**config.mk**
```make
export PLATFORM = ihp-sg13g2
export DESIGN_NAME = dac_modified
export DESIGN_NICKNAME = d
export VERILOG_FILES = /design/src/rtl/dac_pkg.sv /design/src/rtl/dac_modified_spi.sv /design/src/rtl/dac_modified.sv
export SDC_FILE = /design/constraint.sdc
export NUM_CORES = 1
export LEC_CHECK = 0
export ABC_AREA = 0
export BUFFER_PORTS_ARGS = -buffer_cell sg13g2_buf_2
export CAP_MARGIN = 20
export CORE_MARGIN = 25
export CORE_UTILIZATION = 65
export DETAILED_ROUTE_END_ITERATION = 8
export PLACE_DENSITY = 0.84
export RECOVER_POWER = 100
export SLEW_MARGIN = 40
export SYNTH_ARGS = -nofsm -noshare
export SYNTH_HDL_FRONTEND = slang
export SYNTH_SLANG_ARGS = --single-unit
```
**constraint.sdc**
```tcl
create_clock -name dataclk -period 8.9 [get_ports dataclk]
set_clock_uncertainty 0.1 [all_clocks]
set_input_delay 0 -clock dataclk [delete_from_list [all_inputs] [get_ports dataclk]]
set_output_delay 0 -clock dataclk [all_outputs]
set_load 0.005 [all_outputs]
```
**src/rtl/dac_pkg.sv**
```systemverilog
// Shared constants and helpers for the per-channel DAC processing block.
package dac_pkg;

    // Acquisition state-machine codes used by the DAC path.
    localparam logic [31:0] MS_WAIT    = 32'd99;
    localparam logic [31:0] MS_CLK1_A  = 32'd100;
    localparam logic [31:0] MS_CLK9_D  = 32'd135;
    localparam logic [31:0] MS_CLK18_C = 32'd170;
    localparam logic [31:0] MS_CLK27_B = 32'd205;

    localparam logic [15:0] MIDSCALE = 16'd32768;

    // AD5662 word: 6 don't-care zeros, 2 power-down bits, 16 data bits.
    localparam int unsigned SPI_FRAME_BITS   = 24;
    localparam int unsigned SPI_SHIFT_CYCLES = 2 * SPI_FRAME_BITS;

    typedef enum logic [0:0] {
        SpiIdle,
        SpiShift
    } spi_state_e;

    // Clamp a wide signed value into the signed 16-bit range.
    function automatic logic signed [15:0] sat16(input logic signed [33:0] x);
        if (x > 34'sd32767) begin
            return 16'sh7fff;
        end else if (x < -34'sd32768) begin
            return 16'sh8000;
        end else begin
            return x[15:0];
        end
    endfunction

endpackage

```
**src/rtl/dac_modified_spi.sv**
```systemverilog
// AD5662-style 24-bit serializer. SCLK runs at half the system clock, DIN is
// updated as SCLK rises so the DAC can sample it on the falling edge.
module dac_spi_tx
    import dac_pkg::*;
(
    input  logic        i_clk,
    input  logic        i_rst_n,
    input  logic        i_start,
    input  logic [15:0] i_data,
    output logic        o_busy,
    output logic        o_sync,
    output logic        o_sclk,
    output logic        o_din
);

    localparam logic [5:0] LastCnt = 6'(SPI_SHIFT_CYCLES - 1);

    spi_state_e                r_state;
    logic [5:0]                r_cnt;
    logic [SPI_FRAME_BITS-1:0] r_shift;
    logic                      r_sync;
    logic                      r_sclk;
    logic                      r_din;
    logic [SPI_FRAME_BITS-1:0] w_frame;

    assign w_frame = {8'h00, i_data};

    // Frame sequencer: load on start, then 48 half-periods of SCLK, then release SYNC.
    always_ff @(posedge i_clk) begin
        if (!i_rst_n) begin
            r_state <= SpiIdle;
            r_cnt   <= '0;
            r_shift <= '0;
            r_sync  <= 1'b1;
            r_sclk  <= 1'b0;
            r_din   <= 1'b0;
        end else begin
            case (r_state)
                SpiIdle: begin
                    if (i_start) begin
                        r_state <= SpiShift;
                        r_cnt   <= '0;
                        r_sync  <= 1'b0;
                        r_sclk  <= 1'b1;
                        r_din   <= w_frame[SPI_FRAME_BITS-1];
                        r_shift <= {w_frame[SPI_FRAME_BITS-2:0], 1'b0};
                    end
                end
                SpiShift: begin
                    if (r_cnt == LastCnt) begin
                        r_state <= SpiIdle;
                        r_sync  <= 1'b1;
                        r_sclk  <= 1'b0;
                        r_din   <= 1'b0;
                    end else begin
                        r_cnt  <= r_cnt + 6'd1;
                        r_sclk <= ~r_sclk;
                        // Present the next bit only as SCLK goes high.
                        if (!r_sclk) begin
                            r_din   <= r_shift[SPI_FRAME_BITS-1];
                            r_shift <= {r_shift[SPI_FRAME_BITS-2:0], 1'b0};
                        end
                    end
                end
                default: r_state <= SpiIdle;
            endcase
        end
    end

    assign o_busy = (r_state == SpiShift);
    assign o_sync = r_sync;
    assign o_sclk = r_sclk;
    assign o_din  = r_din;

endmodule

```
**src/rtl/dac_modified.sv**
```systemverilog
// Per-channel DAC conditioning: reference subtraction, first-order HPF, gain,
// noise blanking, threshold/window detection and SPI output.
module dac_modified
    import dac_pkg::*;
(
    input  logic        dataclk,
    input  logic        reset,
    input  logic [31:0] main_state,
    input  logic [5:0]  channel,
    input  logic [15:0] DAC_input,
    input  logic [15:0] DAC_sequencer_in,
    input  logic        use_sequencer,
    input  logic        DAC_en,
    input  logic [2:0]  gain,
    input  logic [6:0]  noise_suppress,
    input  logic [15:0] DAC_thrsh,
    input  logic        DAC_thrsh_pol,
    input  logic [15:0] DAC_fsm_start_win_in,
    input  logic [15:0] DAC_fsm_stop_win_in,
    input  logic [15:0] DAC_fsm_state_counter_in,
    input  logic [15:0] HPF_coefficient,
    input  logic        HPF_en,
    input  logic        software_reference_mode,
    input  logic [15:0] software_reference,
    output logic        DAC_SYNC,
    output logic        DAC_SCLK,
    output logic        DAC_DIN,
    output logic        DAC_thrsh_out,
    output logic        DAC_fsm_inwin_out,
    output logic [15:0] DAC_register
);

    logic signed [31:0] r_lp;   // Q16.16 low-pass estimate
    logic signed [15:0] r_y;
    logic [15:0]        r_dac;
    logic               r_thrsh;
    logic               r_inwin;

    logic               w_stage_a;
    logic               w_stage_b;
    logic signed [17:0] w_in_s;
    logic signed [17:0] w_ref_s;
    logic signed [17:0] w_s_raw;
    logic signed [15:0] w_s;
    logic signed [16:0] w_h;
    logic signed [33:0] w_prod;
    logic signed [31:0] w_lp_next;
    logic signed [15:0] w_y_next;
    logic signed [23:0] w_shift;
    logic signed [15:0] w_g;
    logic [16:0]        w_g17;
    logic [16:0]        w_mag;
    logic [15:0]        w_gb;
    logic [15:0]        w_v;
    logic               w_thrsh;
    logic               w_inwin;
    logic               w_spi_busy;

    assign w_stage_a = (main_state == MS_CLK9_D) && (channel == 6'd0);
    assign w_stage_b = (main_state == MS_CLK18_C) && (channel == 6'd0);

    // Stage A datapath: offset-binary to signed, optional reference, HPF.
    assign w_in_s    = $signed({2'b00, DAC_input}) - 18'sd32768;
    assign w_ref_s   = $signed({2'b00, software_reference}) - 18'sd32768;
    assign w_s_raw   = software_reference_mode ? (w_in_s - w_ref_s) : w_in_s;
    assign w_s       = sat16({{16{w_s_raw[17]}}, w_s_raw});
    assign w_h       = $signed({w_s[15], w_s}) - $signed({r_lp[31], r_lp[31:16]});
    assign w_prod    = $signed({1'b0, HPF_coefficient}) * w_h;
    assign w_lp_next = 32'(34'(r_lp) + w_prod);
    assign w_y_next  = HPF_en ? sat16({{17{w_h[16]}}, w_h}) : w_s;

    // Stage B datapath: gain, blanking, back to offset binary.
    assign w_shift = $signed({{8{r_y[15]}}, r_y}) <<< gain;
    assign w_g     = sat16({{10{w_shift[23]}}, w_shift});
    assign w_g17   = {w_g[15], w_g};
    assign w_mag   = w_g[15] ? (17'd0 - w_g17) : w_g17;
    assign w_gb    = (w_mag < {6'd0, noise_suppress, 4'd0}) ? 16'd0 : w_g;

    // Output value selection with sequencer and enable overrides.
    always_comb begin
        w_v = {~w_gb[15], w_gb[14:0]};
        if (use_sequencer) begin
            w_v = DAC_sequencer_in;
        end
        if (!DAC_en) begin
            w_v = MIDSCALE;
        end
    end

    assign w_thrsh = DAC_thrsh_pol ? (w_v >= DAC_thrsh) : (w_v <= DAC_thrsh);
    assign w_inwin = w_thrsh
                     && (DAC_fsm_start_win_in <= DAC_fsm_state_counter_in)
                     && (DAC_fsm_state_counter_in <= DAC_fsm_stop_win_in);

    // Stage A registers: filter state updates every frame regardless of HPF_en.
    always_ff @(posedge dataclk) begin
        if (!reset) begin
            r_lp <= '0;
            r_y  <= '0;
        end else if (w_stage_a) begin
            r_lp <= w_lp_next;
            r_y  <= w_y_next;
        end
    end

    // Stage B registers: commit the processed value and detection flags.
    always_ff @(posedge dataclk) begin
        if (!reset) begin
            r_dac   <= MIDSCALE;
            r_thrsh <= 1'b0;
            r_inwin <= 1'b0;
        end else if (w_stage_b) begin
            r_dac   <= w_v;
            r_thrsh <= w_thrsh;
            r_inwin <= w_inwin;
        end
    end

    dac_spi_tx u_spi (
        .i_clk   (dataclk),
        .i_rst_n (reset),
        .i_start (w_stage_b && DAC_en && !w_spi_busy),
        .i_data  (w_v),
        .o_busy  (w_spi_busy),
        .o_sync  (DAC_SYNC),
        .o_sclk  (DAC_SCLK),
        .o_din   (DAC_DIN)
    );

    assign DAC_register      = r_dac;
    assign DAC_thrsh_out     = r_thrsh;
    assign DAC_fsm_inwin_out = r_inwin;

endmodule

```
==> results of run 1 <==
==> layer usage <==
| metal | wire (um) | GRT usage [%] |
|---|---|---|
| Metal2 | 53700 | 35.0 |
| Metal3 | 49400 | 21.6 |
| Metal4 | 12200 | 1.41 |
| Metal5 | 454 | 0.0630 |
==> worst max-delay path by stage <==
stage | to | slack, ns | cells past startpoint
after floorplan | r_lp[31]$_SDFFE_PN0P_ | 2.82 | 59
after global placement | r_lp[31]$_SDFFE_PN0P_ | 1.18 | 47
after detailed placement | r_lp[31]$_SDFFE_PN0P_ | 0.87 | 45
after CTS | r_lp[31]$_SDFFE_PN0P_ | 1.19 | 45
after global routing | r_lp[31]$_SDFFE_PN0P_ | 0.16 | 43
final | r_lp[31]$_SDFFE_PN0P_ | 0.83 | 43
==> per-stage QoR <==
| step | total power (W) | worst slack [ns] | hold slack (ns) |
|---|---|---|---|
| 2_1_floorplan | 0.00668 | 2.82 | 0.0593 |
| 3_3_place_gp | 0.00751 | 1.18 | 0.0586 |
| 3_5_place_dp | 0.00765 | 0.865 | 0.0587 |
| 4_1_cts | 0.00812 | 1.19 | 0.00472 |
| 5_1_grt | 0.00895 | 0.157 | 0.0298 |
| 6_report | 0.00820 | 0.834 | 0.0544 |
==> tightest hold or removal path: stages <==
cell and delay [ns]:
buf_2 0.07, inv_1 0.08, a221oi_1 0.17, a21oi_1 0.07, nor2_1 0.04
==> sequential cells by signal, summed over array words and instances, names as in the netlist <==
register and count:
u_spi.o_busy 1, u_spi.o_sclk 1, r_y 16, DAC_thrsh_out 1
u_spi.o_sync 1, r_lp 32, u_spi.r_shift 23, DAC_fsm_inwin_out 1
DAC_register 16, u_spi.r_cnt 6, u_spi.o_din 1
==> placed cells by master (no fill, tap or decap), types with 2 or more instances in the layout <==
cell           Yosys  final
a21o_1            98     98
a21oi_1          392    392
a21oi_2            5      5
a221oi_1         114    114
a22oi_1           92     92
and2_1            94     94
and3_1            29     29
and4_1            23     23
buf_1            314    299
buf_16             1     16
buf_2             96    180
dfrbpq_1          99     99
dlygate4sd3_1      0     10
inv_1            155    168
inv_2              4      4
mux2_1            68     68
mux4_1             2      2
nand2_1          559    559
nand2_2            4      4
nand2b_1         116    116
nand3_1          127    127
nand3b_1          13     13
nand4_1           55     55
nor2_1           533    533
nor2_2             5      5
nor2b_1          100    100
nor2b_2            2      2
nor3_1            91     92
nor3_2             8      7
nor4_1            39     40
nor4_2             4      3
o21ai_1          381    381
or2_1             70     70
or3_1             23     23
or4_1             14     14
tiehi              1     99
xnor2_1          431    431
xor2_1           174    174
==> final cells by class <==
type / instances / area share (%)
clock buffer: 17 / 1.55
clock inverter: 13 / 0.146
inverter: 159 / 1.80
tie: 99 / 1.49
sequential: 99 / 10.0
multi-input combinational: 3667 / 76.8
timing repair buffer: 489 / 8.20
==> cell usage after synthesis, types with 98 or more instances <==
cell,instances,area share (%)
nand2_1,559,8.4
nor2_1,533,8.1
xnor2_1,431,13
a21oi_1,392,7.4
o21ai_1,381,7.2
buf_1,314,4.7
xor2_1,174,5.3
inv_1,155,1.8
nand3_1,127,2.4
nand2b_1,116,2.2
a221oi_1,114,3.4
nor2b_1,100,1.9
dfrbpq_1,99,10
a21o_1,98,2.6
==> repair_timing <==
action	CTS	global route
endpoints found under the hold margin	23	0
endpoints found under the setup margin	0	0
hold buffers	10	0
==> logic make-up (layout without fill, tap and decap cells) <==
| group | after synthesis | in the layout |
|---|---|---|
| AND/OR/NAND/NOR | 1909 | 1909 |
| AO/OA/AOI/OAI | 1083 | 1083 |
| buffers and inverters | 682 | 678 |
| XOR/XNOR | 605 | 605 |
| flip-flops | 99 | 99 |
| multiplexers | 70 | 70 |
| other | 1 | 99 |
==> power by group <==
part,switching (W),internal [W],total [W]
combinational,0.00422,0.00296,0.00717
clock,0.000153,0.000274,0.000428
sequential,0.00000000000000117,0.000600,0.000600
total,0.00437,0.00383,0.00820
==> out/results.tsv, run 1 <==
stage	metric	value	unit
cts	Max clock buf depth	2	
worst_setup_path	worst-case reg-to-reg path depth	41	
die	Core ar.	0.0728	mm^2
finish	final core occ	66.5	%
pwr	Leakage	1720	nW
synthesis	ys flop type	dfrbpq_1	
timing	Slew HR	69.6	%
finish	Final Net Count	4715	
worst_setup_path	Reg2Reg Setup Slack	1.13	ns
routing	vias	30100	
synthesis	XOR/XNOR share of the synthesized area	18.3	%
die	Taps Inserted	0	
timing	Max Clk Rate	124	MHz
global_route	GRT Total Usage	14.1	%
timing	final worst path period need	8.07	ns
finish	multi-input logic area	0.0372	mm^2
global_route	total grt overflow	0	
pwr	VDD IR max	0.00931	V
timing	Final Max Slew Viols	0	
worst_hold_path	hold crit path type	input pin to register	
finish	ANT cells	0	
worst_setup_path	Worst path slowest cell	nor4_1	
die	Die H	322	um
placed_design	Post-DP Area	0.0475	mm^2
worst_setup_path	Buf/Inv on CP	2	
run_status	failing checks	fanout limit	
placed_design	placed cell count	4503	
cts	PostCTS Resize Cnt	0	
die	Initial Util	66.0	%
placed_design	number of port buffers	203	
cts	clock transition at the registers of the reported paths	0.03	ns
cts	CTS buffer count	17	
finish	Fillers	4102	
worst_setup_path	worst endpoint data arrival time	8.15	ns
worst_setup_path	critical path required time	8.99	ns
worst_setup_path	critical path startpoint category	input pin	
finish	filler-free cell count of the finished design	4543	
cts	worst skew pair latency	0.32	ns
global_route	initial antenna violation count	0	
synthesis	Ys Warns	1	
synthesis	Post-Syn Area	0.0480	mm^2
routing	First DRT Iteration DRCs	2892	
pwr	Power Dens Cells	170	mW/mm^2
die	Die ar.	0.104	mm^2
cts	Root Buffer	buf_8	
timing	Fin. Hold Viols	0	
synthesis	mux share of post-synthesis cell area	2.73	%
synthesis	synthesized area per cell	10.8	um^2
die	die width	322	um
worst_setup_path	CP Class	input pin to register	
cts	CTS H-Tree Depth	4	
routing	DR WL/cell	25.5	um
cts	CTS tree	built	
worst_setup_path	Worst Setup SP	DAC_input[2]	
timing	Final Setup Violations	0	
synthesis	Seq cells post-synth	99	
routing	Final ANT Viol Nets	0	
timing	final setup TNS	0	ns
synthesis	Post-Synthesis Cells	4449	
cts	Setup Fix Bufs, Post-CTS	0	
worst_setup_path	cell mode on critical path	o21ai_1	
synthesis	simple-gate area share of the yosys netlist	33.5	%
worst_setup_path	RR Startpoint	r_lp[17]$_SDFFE_PN0P_	
cts	Clock Sinks	99	
placed_design	Final GP Congestion	0.595	
timing	RSZ-0062 raised after global routing	no	
global_route	first-pass GRT wire length	179000	um
synthesis	sequential area share after synthesis	10.1	%
worst_hold_path	hold-critical path endpoint	r_y[13]$_SDFFE_PN0P_	
synthesis	post-synthesis compound-gate area fraction	22.9	%
routing	DRT Wirelength	116000	um
run_status	outcome	finished, violations left	
die	placement row count	71	
worst_setup_path	RR Endpoint	r_lp[31]$_SDFFE_PN0P_	
finish	share of post-route cells with drive strength above 1	5.02	%
worst_hold_path	HP Start	HPF_en	
timing	max-fanout violation count	1	
worst_hold_path	hold depth	5	
worst_setup_path	Critical Path End Type	register	
timing	Slew @ Worst Pin	0.762	ns
timing	period utilisation layout	90.6	%
routing	drt drc	0	
routing	drt first pass iters	5	
finish	design area	0.0484	mm^2
worst_setup_path	crit-path leading delay family	simple AND/OR/NAND/NOR gates	
finish	Sequential Area	0.00485	mm^2
global_route	largest net degree at the start of global routing	17	
placed_design	hpwl dp	95900	um
worst_setup_path	worst-path maximum fanout	8	
global_route	number of global-route vias before repair	27400	
die	IO Pins	204	
run	Max-cap violations	0	
finish	area grow syn2layout	0.748	%
synthesis	Distinct cells, synth	41	
synthesis	largest family of logic cells by synthesized area	simple AND/OR/NAND/NOR gates	
routing	via/cell ratio	6.64	
worst_setup_path	Crit path largest cell delay	0.65	ns
Note: power is estimated with default switching activity, not from simulation.
==> run 2: changes to the inputs <==
--- a/config.mk
+++ b/config.mk
@@ -8,10 +8,12 @@
 export ABC_AREA = 0
 export BUFFER_PORTS_ARGS = -buffer_cell sg13g2_buf_2
 export CAP_MARGIN = 20
+export CELL_PAD_IN_SITES_DETAIL_PLACEMENT = 0
+export CELL_PAD_IN_SITES_GLOBAL_PLACEMENT = 1
 export CORE_MARGIN = 25
-export CORE_UTILIZATION = 65
+export CORE_UTILIZATION = 52
 export DETAILED_ROUTE_END_ITERATION = 8
-export PLACE_DENSITY = 0.84
+export PLACE_DENSITY_LB_ADDON = 0.1
 export RECOVER_POWER = 100
 export SLEW_MARGIN = 40
 export SYNTH_ARGS = -nofsm -noshare
==> run 2 against run 1 <==
The flow still finishes with violations (fanout limit). Via count decreased by 3.1%. Utilization decreased by 14 points. Final cell count increased by 0.11%. Critical path type unchanged. Flip-flop and latch count unchanged.
==> out/results.tsv, run 2 (same netlist as run 1, synthesis figures left out) <==
stage	metric	value	unit	change
placed_design	number of port buffers	203		unchanged
worst_setup_path	WP depth	45		+4.7%
worst_setup_path	worst-path maximum fanout	8		unchanged
global_route	first-pass GRT wire length	183000	um	+2.7%
die	Initial Util	52.3	%	-14 points
die	Taps Inserted	0		unchanged
timing	Max Clk Rate	125	MHz	+0.62%
cts	Setup Fix Bufs, Post-CTS	0		unchanged
cts	clock transition at the registers of the reported paths	0.03	ns	about the same
timing	Fin. Hold Viols	0		unchanged
finish	final core occ	52.9	%	-14 points
finish	Fillers	5927		+44%
finish	share of post-route cells with drive strength above 1	5.06	%	+0.038 points
global_route	initial antenna violation count	0		unchanged
timing	period utilisation layout	90.1	%	-0.56 points
finish	area grow syn2layout	1.04	%	
worst_setup_path	Critical Path End Type	register		
placed_design	dpl ws	0.766	ns	-0.0993 ns
routing	drt first pass iters	5		unchanged
cts	CTS H-Tree Depth	4		unchanged
timing	Final Max Slew Viols	0		unchanged
worst_setup_path	RR Startpoint	r_lp[17]$_SDFFE_PN0P_		
pwr	Comb power frac	86.9	%	-0.6 points
run_status	failing checks	fanout limit		
timing	max-fanout violation count	1		unchanged
finish	max reg flops	32		unchanged
routing	DR WL/cell	26.4	um	+3.7%
cts	worst skew pair latency	0.26	ns	-0.06 ns
pwr	VDD IR max	0.0153	V	+64%
timing	Slew HR	74.6	%	+5.0 points
pwr	Leakage	2820	nW	+64%
pwr	internal power	0.00384	W	+0.21%
finish	Final Net Count	4720		+0.11%
worst_setup_path	critical path required time	8.89	ns	-0.10 ns
routing	DRT Wirelength	120000	um	+3.8%
pwr	Net Sw Power	0.00411	W	-5.9%
worst_setup_path	Worst path slowest cell	nor3_1		
routing	vias	29200		-3.1%
finish	Sequential Area	0.00485	mm^2	unchanged
worst_setup_path	crit-path leading delay family	compound AO/OA/AOI/OAI gates		
worst_setup_path	worst endpoint data arrival time	8.01	ns	-0.14 ns
finish	multi-input logic area	0.0372	mm^2	about the same
finish	most common cell after layout, fill and taps aside	nand2_1		
routing	Final ANT Viol Nets	0		unchanged
pwr	Power Dens Cells	164	mW/mm^2	-3.3%
global_route	largest net degree at the start of global routing	17		unchanged
routing	First DRT Iteration DRCs	2024		-30%
finish	Largest Register	r_lp		
worst_setup_path	CP Class	input pin to register		
routing	wl on Metal2	59000	um	+9.9%
cts	CTS buffer count	17		unchanged
cts	Max clock buf depth	2		unchanged
die	die width	354	um	+10%
placed_design	hpwl dp	101000	um	+5.6%
timing	final worst path period need	8.02	ns	-0.0497 ns
pwr	sequential share of power	7.6	%	+0.3 points
routing	routed wl Metal3	54200	um	+9.7%
worst_hold_path	hold crit path type	input pin to register		
cts	CTS tree	built		
timing	Final WS setup	0.884	ns	+0.0497 ns
cts	Root Buffer	buf_16		
die	Die ar.	0.125	mm^2	+21%
worst_setup_path	cell mode on critical path	o21ai_1		
die	IO Pins	204		unchanged
die	Core ar.	0.0917	mm^2	+26%
finish	ANT cells	0		unchanged
pwr	Sw Share	51.7	%	-1.6 points
timing	hold slack	0.108	ns	+0.0539 ns
worst_setup_path	Worst Setup SP	DAC_input[12]		
die	placement row count	80		+13%
timing	Final Setup Violations	0		unchanged
global_route	number of global-route vias before repair	27500		+0.31%
run	Max-cap violations	0		unchanged
placed_design	Final GP Congestion	0.535		-10%
routing	drt drc	0		unchanged
finish	Regs by FF count	r_lp: 32 flops, u_spi.r_shift: 23 flops		
finish	filler-free cell count of the finished design	4548		+0.11%
worst_setup_path	critical path startpoint category	input pin		
timing	Slew @ Worst Pin	0.637	ns	-0.124 ns
finish	commonest non-fill, non-tap cells in the layout	nand2_1, nor2_1, xnor2_1		
timing	final setup TNS	0	ns	unchanged
pwr	Clock power frac	5.5	%	+0.3 points
routing	routed wl Metal4	6830	um	-44%
worst_setup_path	Crit path largest cell delay	0.54	ns	-0.11 ns
routing	via/cell ratio	6.42		-3.2%
run_status	outcome	finished, violations left		
die	Die H	354	um	+10%
cts	Clock Sinks	99		unchanged
global_route	GRT Total Usage	12.1	%	-2.1 points
global_route	total grt overflow	0		unchanged
worst_setup_path	CP Capture Point	r_lp[31]$_SDFFE_PN0P_		
worst_setup_path	RR Endpoint	r_lp[31]$_SDFFE_PN0P_		
placed_design	placed cell count	4501		-0.044%
worst_setup_path	Buf/Inv on CP	4		+2
timing	RSZ-0062 raised after global routing	no		
worst_setup_path	Reg2Reg Setup Slack	1.14	ns	about the same
worst_setup_path	worst-case reg-to-reg path depth	42		+2.4%
-- run 2: changes by cell type in the layout (fill, tap and decap cells not counted), moves of 2 or more --
cell           previous run  this run
buf_2                   180       182
nor4_1                   40        38
nor4_2                    3         5
buf_1                   299       295
dlygate4sd3_1            10        17
-- run 2: power by group through the flow --
stage / Clock, W / Sequential, W / Combinational, W
6_report: 0.000441 / 0.000601 / 0.00691
5_1_grt: 0.000475 / 0.000599 / 0.00767
4_1_cts: 0.000449 / 0.000601 / 0.00689
3_5_place_dp: 0 / 0.000606 / 0.00685
3_3_place_gp: 0 / 0.000606 / 0.00680
2_1_floorplan: 0 / 0.000606 / 0.00608
-- run 2: per-stage QoR --
step           cell area (um^2)  power [W]
6_report                  48500    0.00795
2_1_floorplan             48700    0.00668
3_3_place_gp              47400    0.00741
3_5_place_dp              47400    0.00746
4_1_cts                   48400    0.00794
5_1_grt                   48500    0.00874
-- run 2: what timing repair did --
action                     in CTS  in global routing
hold buffers                    7                 10
setup endpoints to repair       0                  1
hold endpoints to repair       13                  6
resized for setup               0                  1
-- run 2: worst min path at each step --
stage,cells past startpoint,end,slack [ns],startpoint
after floorplan,2,u_spi.o_sync$_SDFFE_PN1P_,0.06,reset
after global placement,2,u_spi.o_sync$_SDFFE_PN1P_,0.09,reset
after detailed placement,2,u_spi.o_sync$_SDFFE_PN1P_,0.09,reset
after CTS,4,u_spi.r_shift[1]$_SDFFE_PN0P_,0.01,use_sequencer
after global routing,5,DAC_fsm_inwin_out$_SDFFE_PN0P_,0.01,DAC_fsm_stop_win_in[15]
final,7,DAC_register[3]$_SDFFE_PN0P_,0.11,DAC_sequencer_in[3]
-- run 2: worst reg2reg max path, delay by kind of cell, from the launching register on --
kind | cells | stage delay, ns
AOI/OAI and AO/OA | 18 | 3.19
and+or+nand+nor | 14 | 2.08
xor gates and xnor gates | 5 | 0.88
buffers and inverters | 2 | 0.53
muxes | 3 | 0.41
DFF | 1 | 0.37
-- run 2: layout make-up --
type | count | area share [%]
timing repair buffer | 494 | 8.39
clock inverter | 13 | 0.146
tie | 99 | 1.48
multi-input combinational | 3667 | 76.6
sequential | 99 | 10.0
clock buffer | 17 | 1.59
inverter | 159 | 1.80
-- run 2: metal layers --
| layer | track usage (%) | up-vias | share of wire [%] |
|---|---|---|---|
| Metal5 | 0 | - | 0.15 |
| Metal4 | 0.323 | 21 | 5.7 |
| Metal3 | 19.9 | 936 | 45 |
| Metal2 | 29.0 | 13300 | 49 |
| Metal1 | - | 15000 | - |
==> run 3: changes to the inputs <==
--- a/config.mk
+++ b/config.mk
@@ -11,7 +11,7 @@
 export CELL_PAD_IN_SITES_DETAIL_PLACEMENT = 0
 export CELL_PAD_IN_SITES_GLOBAL_PLACEMENT = 1
 export CORE_MARGIN = 25
-export CORE_UTILIZATION = 52
+export CORE_UTILIZATION = 44
 export DETAILED_ROUTE_END_ITERATION = 8
 export PLACE_DENSITY_LB_ADDON = 0.1
 export RECOVER_POWER = 100
==> constraint.sdc (replaced) <==
create_clock -name dataclk -period 7.3 [get_ports dataclk]
set_clock_uncertainty 0.1 [all_clocks]
set_input_delay 0 -clock dataclk [delete_from_list [all_inputs] [get_ports dataclk]]
set_output_delay 0 -clock dataclk [all_outputs]
set_load 0.005 [all_outputs]
==> run 3 against run 2 <==
The flow still finishes with violations (fanout limit). Flip-flop and latch count did not move. Via count rose by 2.8%. Final cell count rose by 3.8%. Setup slack got worse by 0.33 ns. Count of clock-buffer cells in the layout did not move. Sequential power rose by 22%. Clock power rose by 21%. Wire length rose by 5.8%. Critical endpoint unchanged. Largest cell class unchanged. Highest routed layer unchanged.
==> out/results.tsv, run 3 (same netlist as run 1, synthesis figures left out) <==
stage	metric	value	unit	change
run_status	outcome	finished, violations left		
run_status	failing checks	fanout limit		
finish	share of post-route cells with drive strength above 1	6.38	%	+1.3 points
cts	clock transition at the registers of the reported paths	0.03	ns	about the same
global_route	initial antenna violation count	0		unchanged
global_route	GRT Total Usage	11.2	%	-0.86 points
cts	CTS tree	built		
pwr	Leakage	3760	nW	+34%
finish	ANT cells	0		unchanged
worst_hold_path	hold depth	6		-1
worst_hold_path	hold crit path type	input pin to register		
routing	routed wl Metal4	6330	um	-7.3%
worst_setup_path	cell mode on critical path	o21ai_1		
global_route	largest net degree at the start of global routing	17		unchanged
finish	most common cell after layout, fill and taps aside	nand2_1		
placed_design	Final GP Congestion	0.561		+5.0%
timing	Final Max Slew Viols	0		unchanged
routing	vias	30000		+2.8%
worst_setup_path	worst-case reg-to-reg path depth	49		+17%
cts	Root Buffer	buf_16		
die	placement row count	87		+8.8%
pwr	Power Dens Cells	210	mW/mm^2	+28%
cts	CTS H-Tree Depth	4		unchanged
global_route	most used routing layer	Metal2		
worst_setup_path	RR Startpoint	r_lp[17]$_SDFFE_PN0P_		
worst_setup_path	Critical Path End Type	register		
routing	DR WL/cell	26.9	um	+1.9%
routing	Final ANT Viol Nets	0		unchanged
die	Core ar.	0.108	mm^2	+18%
cts	CTS buffer count	17		unchanged
run	Max-cap violations	0		unchanged
worst_setup_path	Crit path largest cell delay	0.24	ns	-0.30 ns
timing	Final Setup Violations	0		unchanged
timing	final setup TNS	0	ns	unchanged
worst_setup_path	worst-path maximum fanout	8		unchanged
routing	DRT Wirelength	127000	um	+5.8%
worst_setup_path	Reg2Reg Setup Slack	0.61	ns	-0.53 ns
worst_setup_path	CP Class	input pin to register		
global_route	Metal2 Usage GRT	27.9	%	-1.1 points
die	Die H	380	um	+7.5%
die	Die ar.	0.145	mm^2	+16%
finish	Final Net Count	4893		+3.7%
pwr	VDD IR max	0.0145	V	-5.2%
placed_design	number of port buffers	203		unchanged
die	Taps Inserted	0		unchanged
routing	routed wl Metal3	54800	um	+1.1%
placed_design	hpwl dp	108000	um	+6.6%
worst_setup_path	Worst Setup SP	software_reference[13]		
worst_setup_path	worst endpoint data arrival time	6.75	ns	-1.26 ns
cts	Clock Sinks	99		unchanged
timing	Slew @ Worst Pin	0.577	ns	-0.0607 ns
routing	via/cell ratio	6.36		-0.95%
finish	commonest non-fill, non-tap cells in the layout	nand2_1, nor2_1, xnor2_1		
worst_hold_path	HP Start	main_state[3]		
timing	Fin. Hold Viols	0		unchanged
routing	wl on Metal2	65800	um	+12%
timing	Max Clk Rate	148	MHz	
worst_setup_path	Worst path slowest cell	nor4_2		
die	IO Pins	204		unchanged
worst_setup_path	critical path required time	7.30	ns	-1.59 ns
timing	max-fanout violation count	1		unchanged
global_route	total grt overflow	0		unchanged
global_route	Metal4 Resource Use GR	0.298	%	-0.025 points
finish	max reg flops	32		unchanged
worst_hold_path	hold-critical path endpoint	r_lp[7]$_SDFFE_PN0P_		
pwr	Design Power	0.0105	W	+32%
finish	Regs by FF count	r_lp: 32 flops, u_spi.r_shift: 23 flops		
finish	area grow syn2layout	4.02	%	
worst_setup_path	RR Endpoint	r_lp[31]$_SDFFE_PN0P_		
timing	final worst path period need	6.75	ns	
global_route	number of global-route vias before repair	28400		+3.0%
routing	drt drc	0		unchanged
routing	First DRT Iteration DRCs	1731		-14%
timing	period utilisation layout	92.5	%	
die	die width	380	um	+7.5%
cts	Max clock buf depth	2		unchanged
global_route	first-pass GRT wire length	192000	um	+4.6%
routing	drt first pass iters	5		unchanged
die	Initial Util	44.3	%	-8.1 points
global_route	Metal3 usage	17.6	%	-2.2 points
timing	Slew HR	77.0	%	+2.4 points
worst_setup_path	critical path startpoint category	input pin		
finish	Largest Register	r_lp		
cts	worst skew pair latency	0.25	ns	about the same
[run 3: cell types whose count changed in the layout (fill, tap and decap cells not counted), moves of 3 or more]
cell	change
a21oi_1	-3
nand2_2	+3
dlygate4sd3_1	-11
buf_2	+43
buf_4	+4
buf_8	+6
nor3_1	-3
nor3_2	+3
a21oi_2	+3
buf_1	+131
nand2_1	-3
[run 3: worst max path at each step]
| stage | end | cells after the start | slack [ns] |
|---|---|---|---|
| after floorplan | r_lp[31]$_SDFFE_PN0P_ | 59 | 1.22 |
| after global placement | r_lp[31]$_SDFFE_PN0P_ | 45 | 0.03 |
| after detailed placement | r_lp[31]$_SDFFE_PN0P_ | 47 | -0.10 |
| after CTS | r_lp[31]$_SDFFE_PN0P_ | 43 | 0.06 |
| after global routing | r_lp[31]$_SDFFE_PN0P_ | 50 | -0.07 |
| final | r_lp[31]$_SDFFE_PN0P_ | 50 | 0.55 |
[run 3: report_power, final]
part / internal [W] / switching [W] / total, W
clock network: 0.000342 / 0.000187 / 0.000532
registers: 0.000733 / 0.00000000000000150 / 0.000733
logic: 0.00394 / 0.00527 / 0.00921
[run 3: critical path: cells and delay by family]
| family | cells | cell delay (ns) |
|---|---|---|
| AOI/OAI and AO/OA | 24 | 3.34 |
| xor gates and xnor gates | 3 | 0.41 |
| buffers and inverters | 9 | 1.10 |
| muxes | 1 | 0.12 |
| and+or+nand+nor | 13 | 1.76 |
[run 3: layout make-up]
class | instances | area (um^2)
Multi-Input combinational cell | 3667 | 37200
Timing Repair Buffer | 667 | 5430
Clock inverter | 13 | 70.8
Inverter | 159 | 873
Fill cell | 7286 | 58500
Tie cell | 99 | 719
Sequential cell | 99 | 4850
Clock buffer | 17 | 771
[run 3: what timing repair did]
action | 4_1_cts | 5_1_grt
resized for setup | 0 | 27
endpoints found under the hold margin | 17 | 0
setup endpoints to repair | 0 | 6
setup buffers | 0 | 73
hold buffers | 6 | 0
[run 3: metal layers]
metal | vias to the layer above | share of wire (%)
Metal5 | - | 0.15
Metal2 | 13800 | 52
Metal3 | 887 | 43
Metal1 | 15300 | -
Metal4 | 24 | 5.0
[run 3: through the flow]
stage | utilization, % | cells | setup slack [ns] | area (um^2) | hold slack (ns)
finish | 46.1 | 4721 | 0.550 | 50000 | 0.0487
global route | 46.1 | 4721 | -0.0705 | 50000 | 0.0395
CTS | 45.4 | 4648 | 0.0631 | 49300 | 0.00700
detailed placement | 44.6 | 4612 | -0.104 | 48300 | 0.0603
global placement | 44.6 | 4612 | 0.0287 | 48300 | 0.0582
floorplan | - | 4547 | 1.22 | 48700 | 0.0593
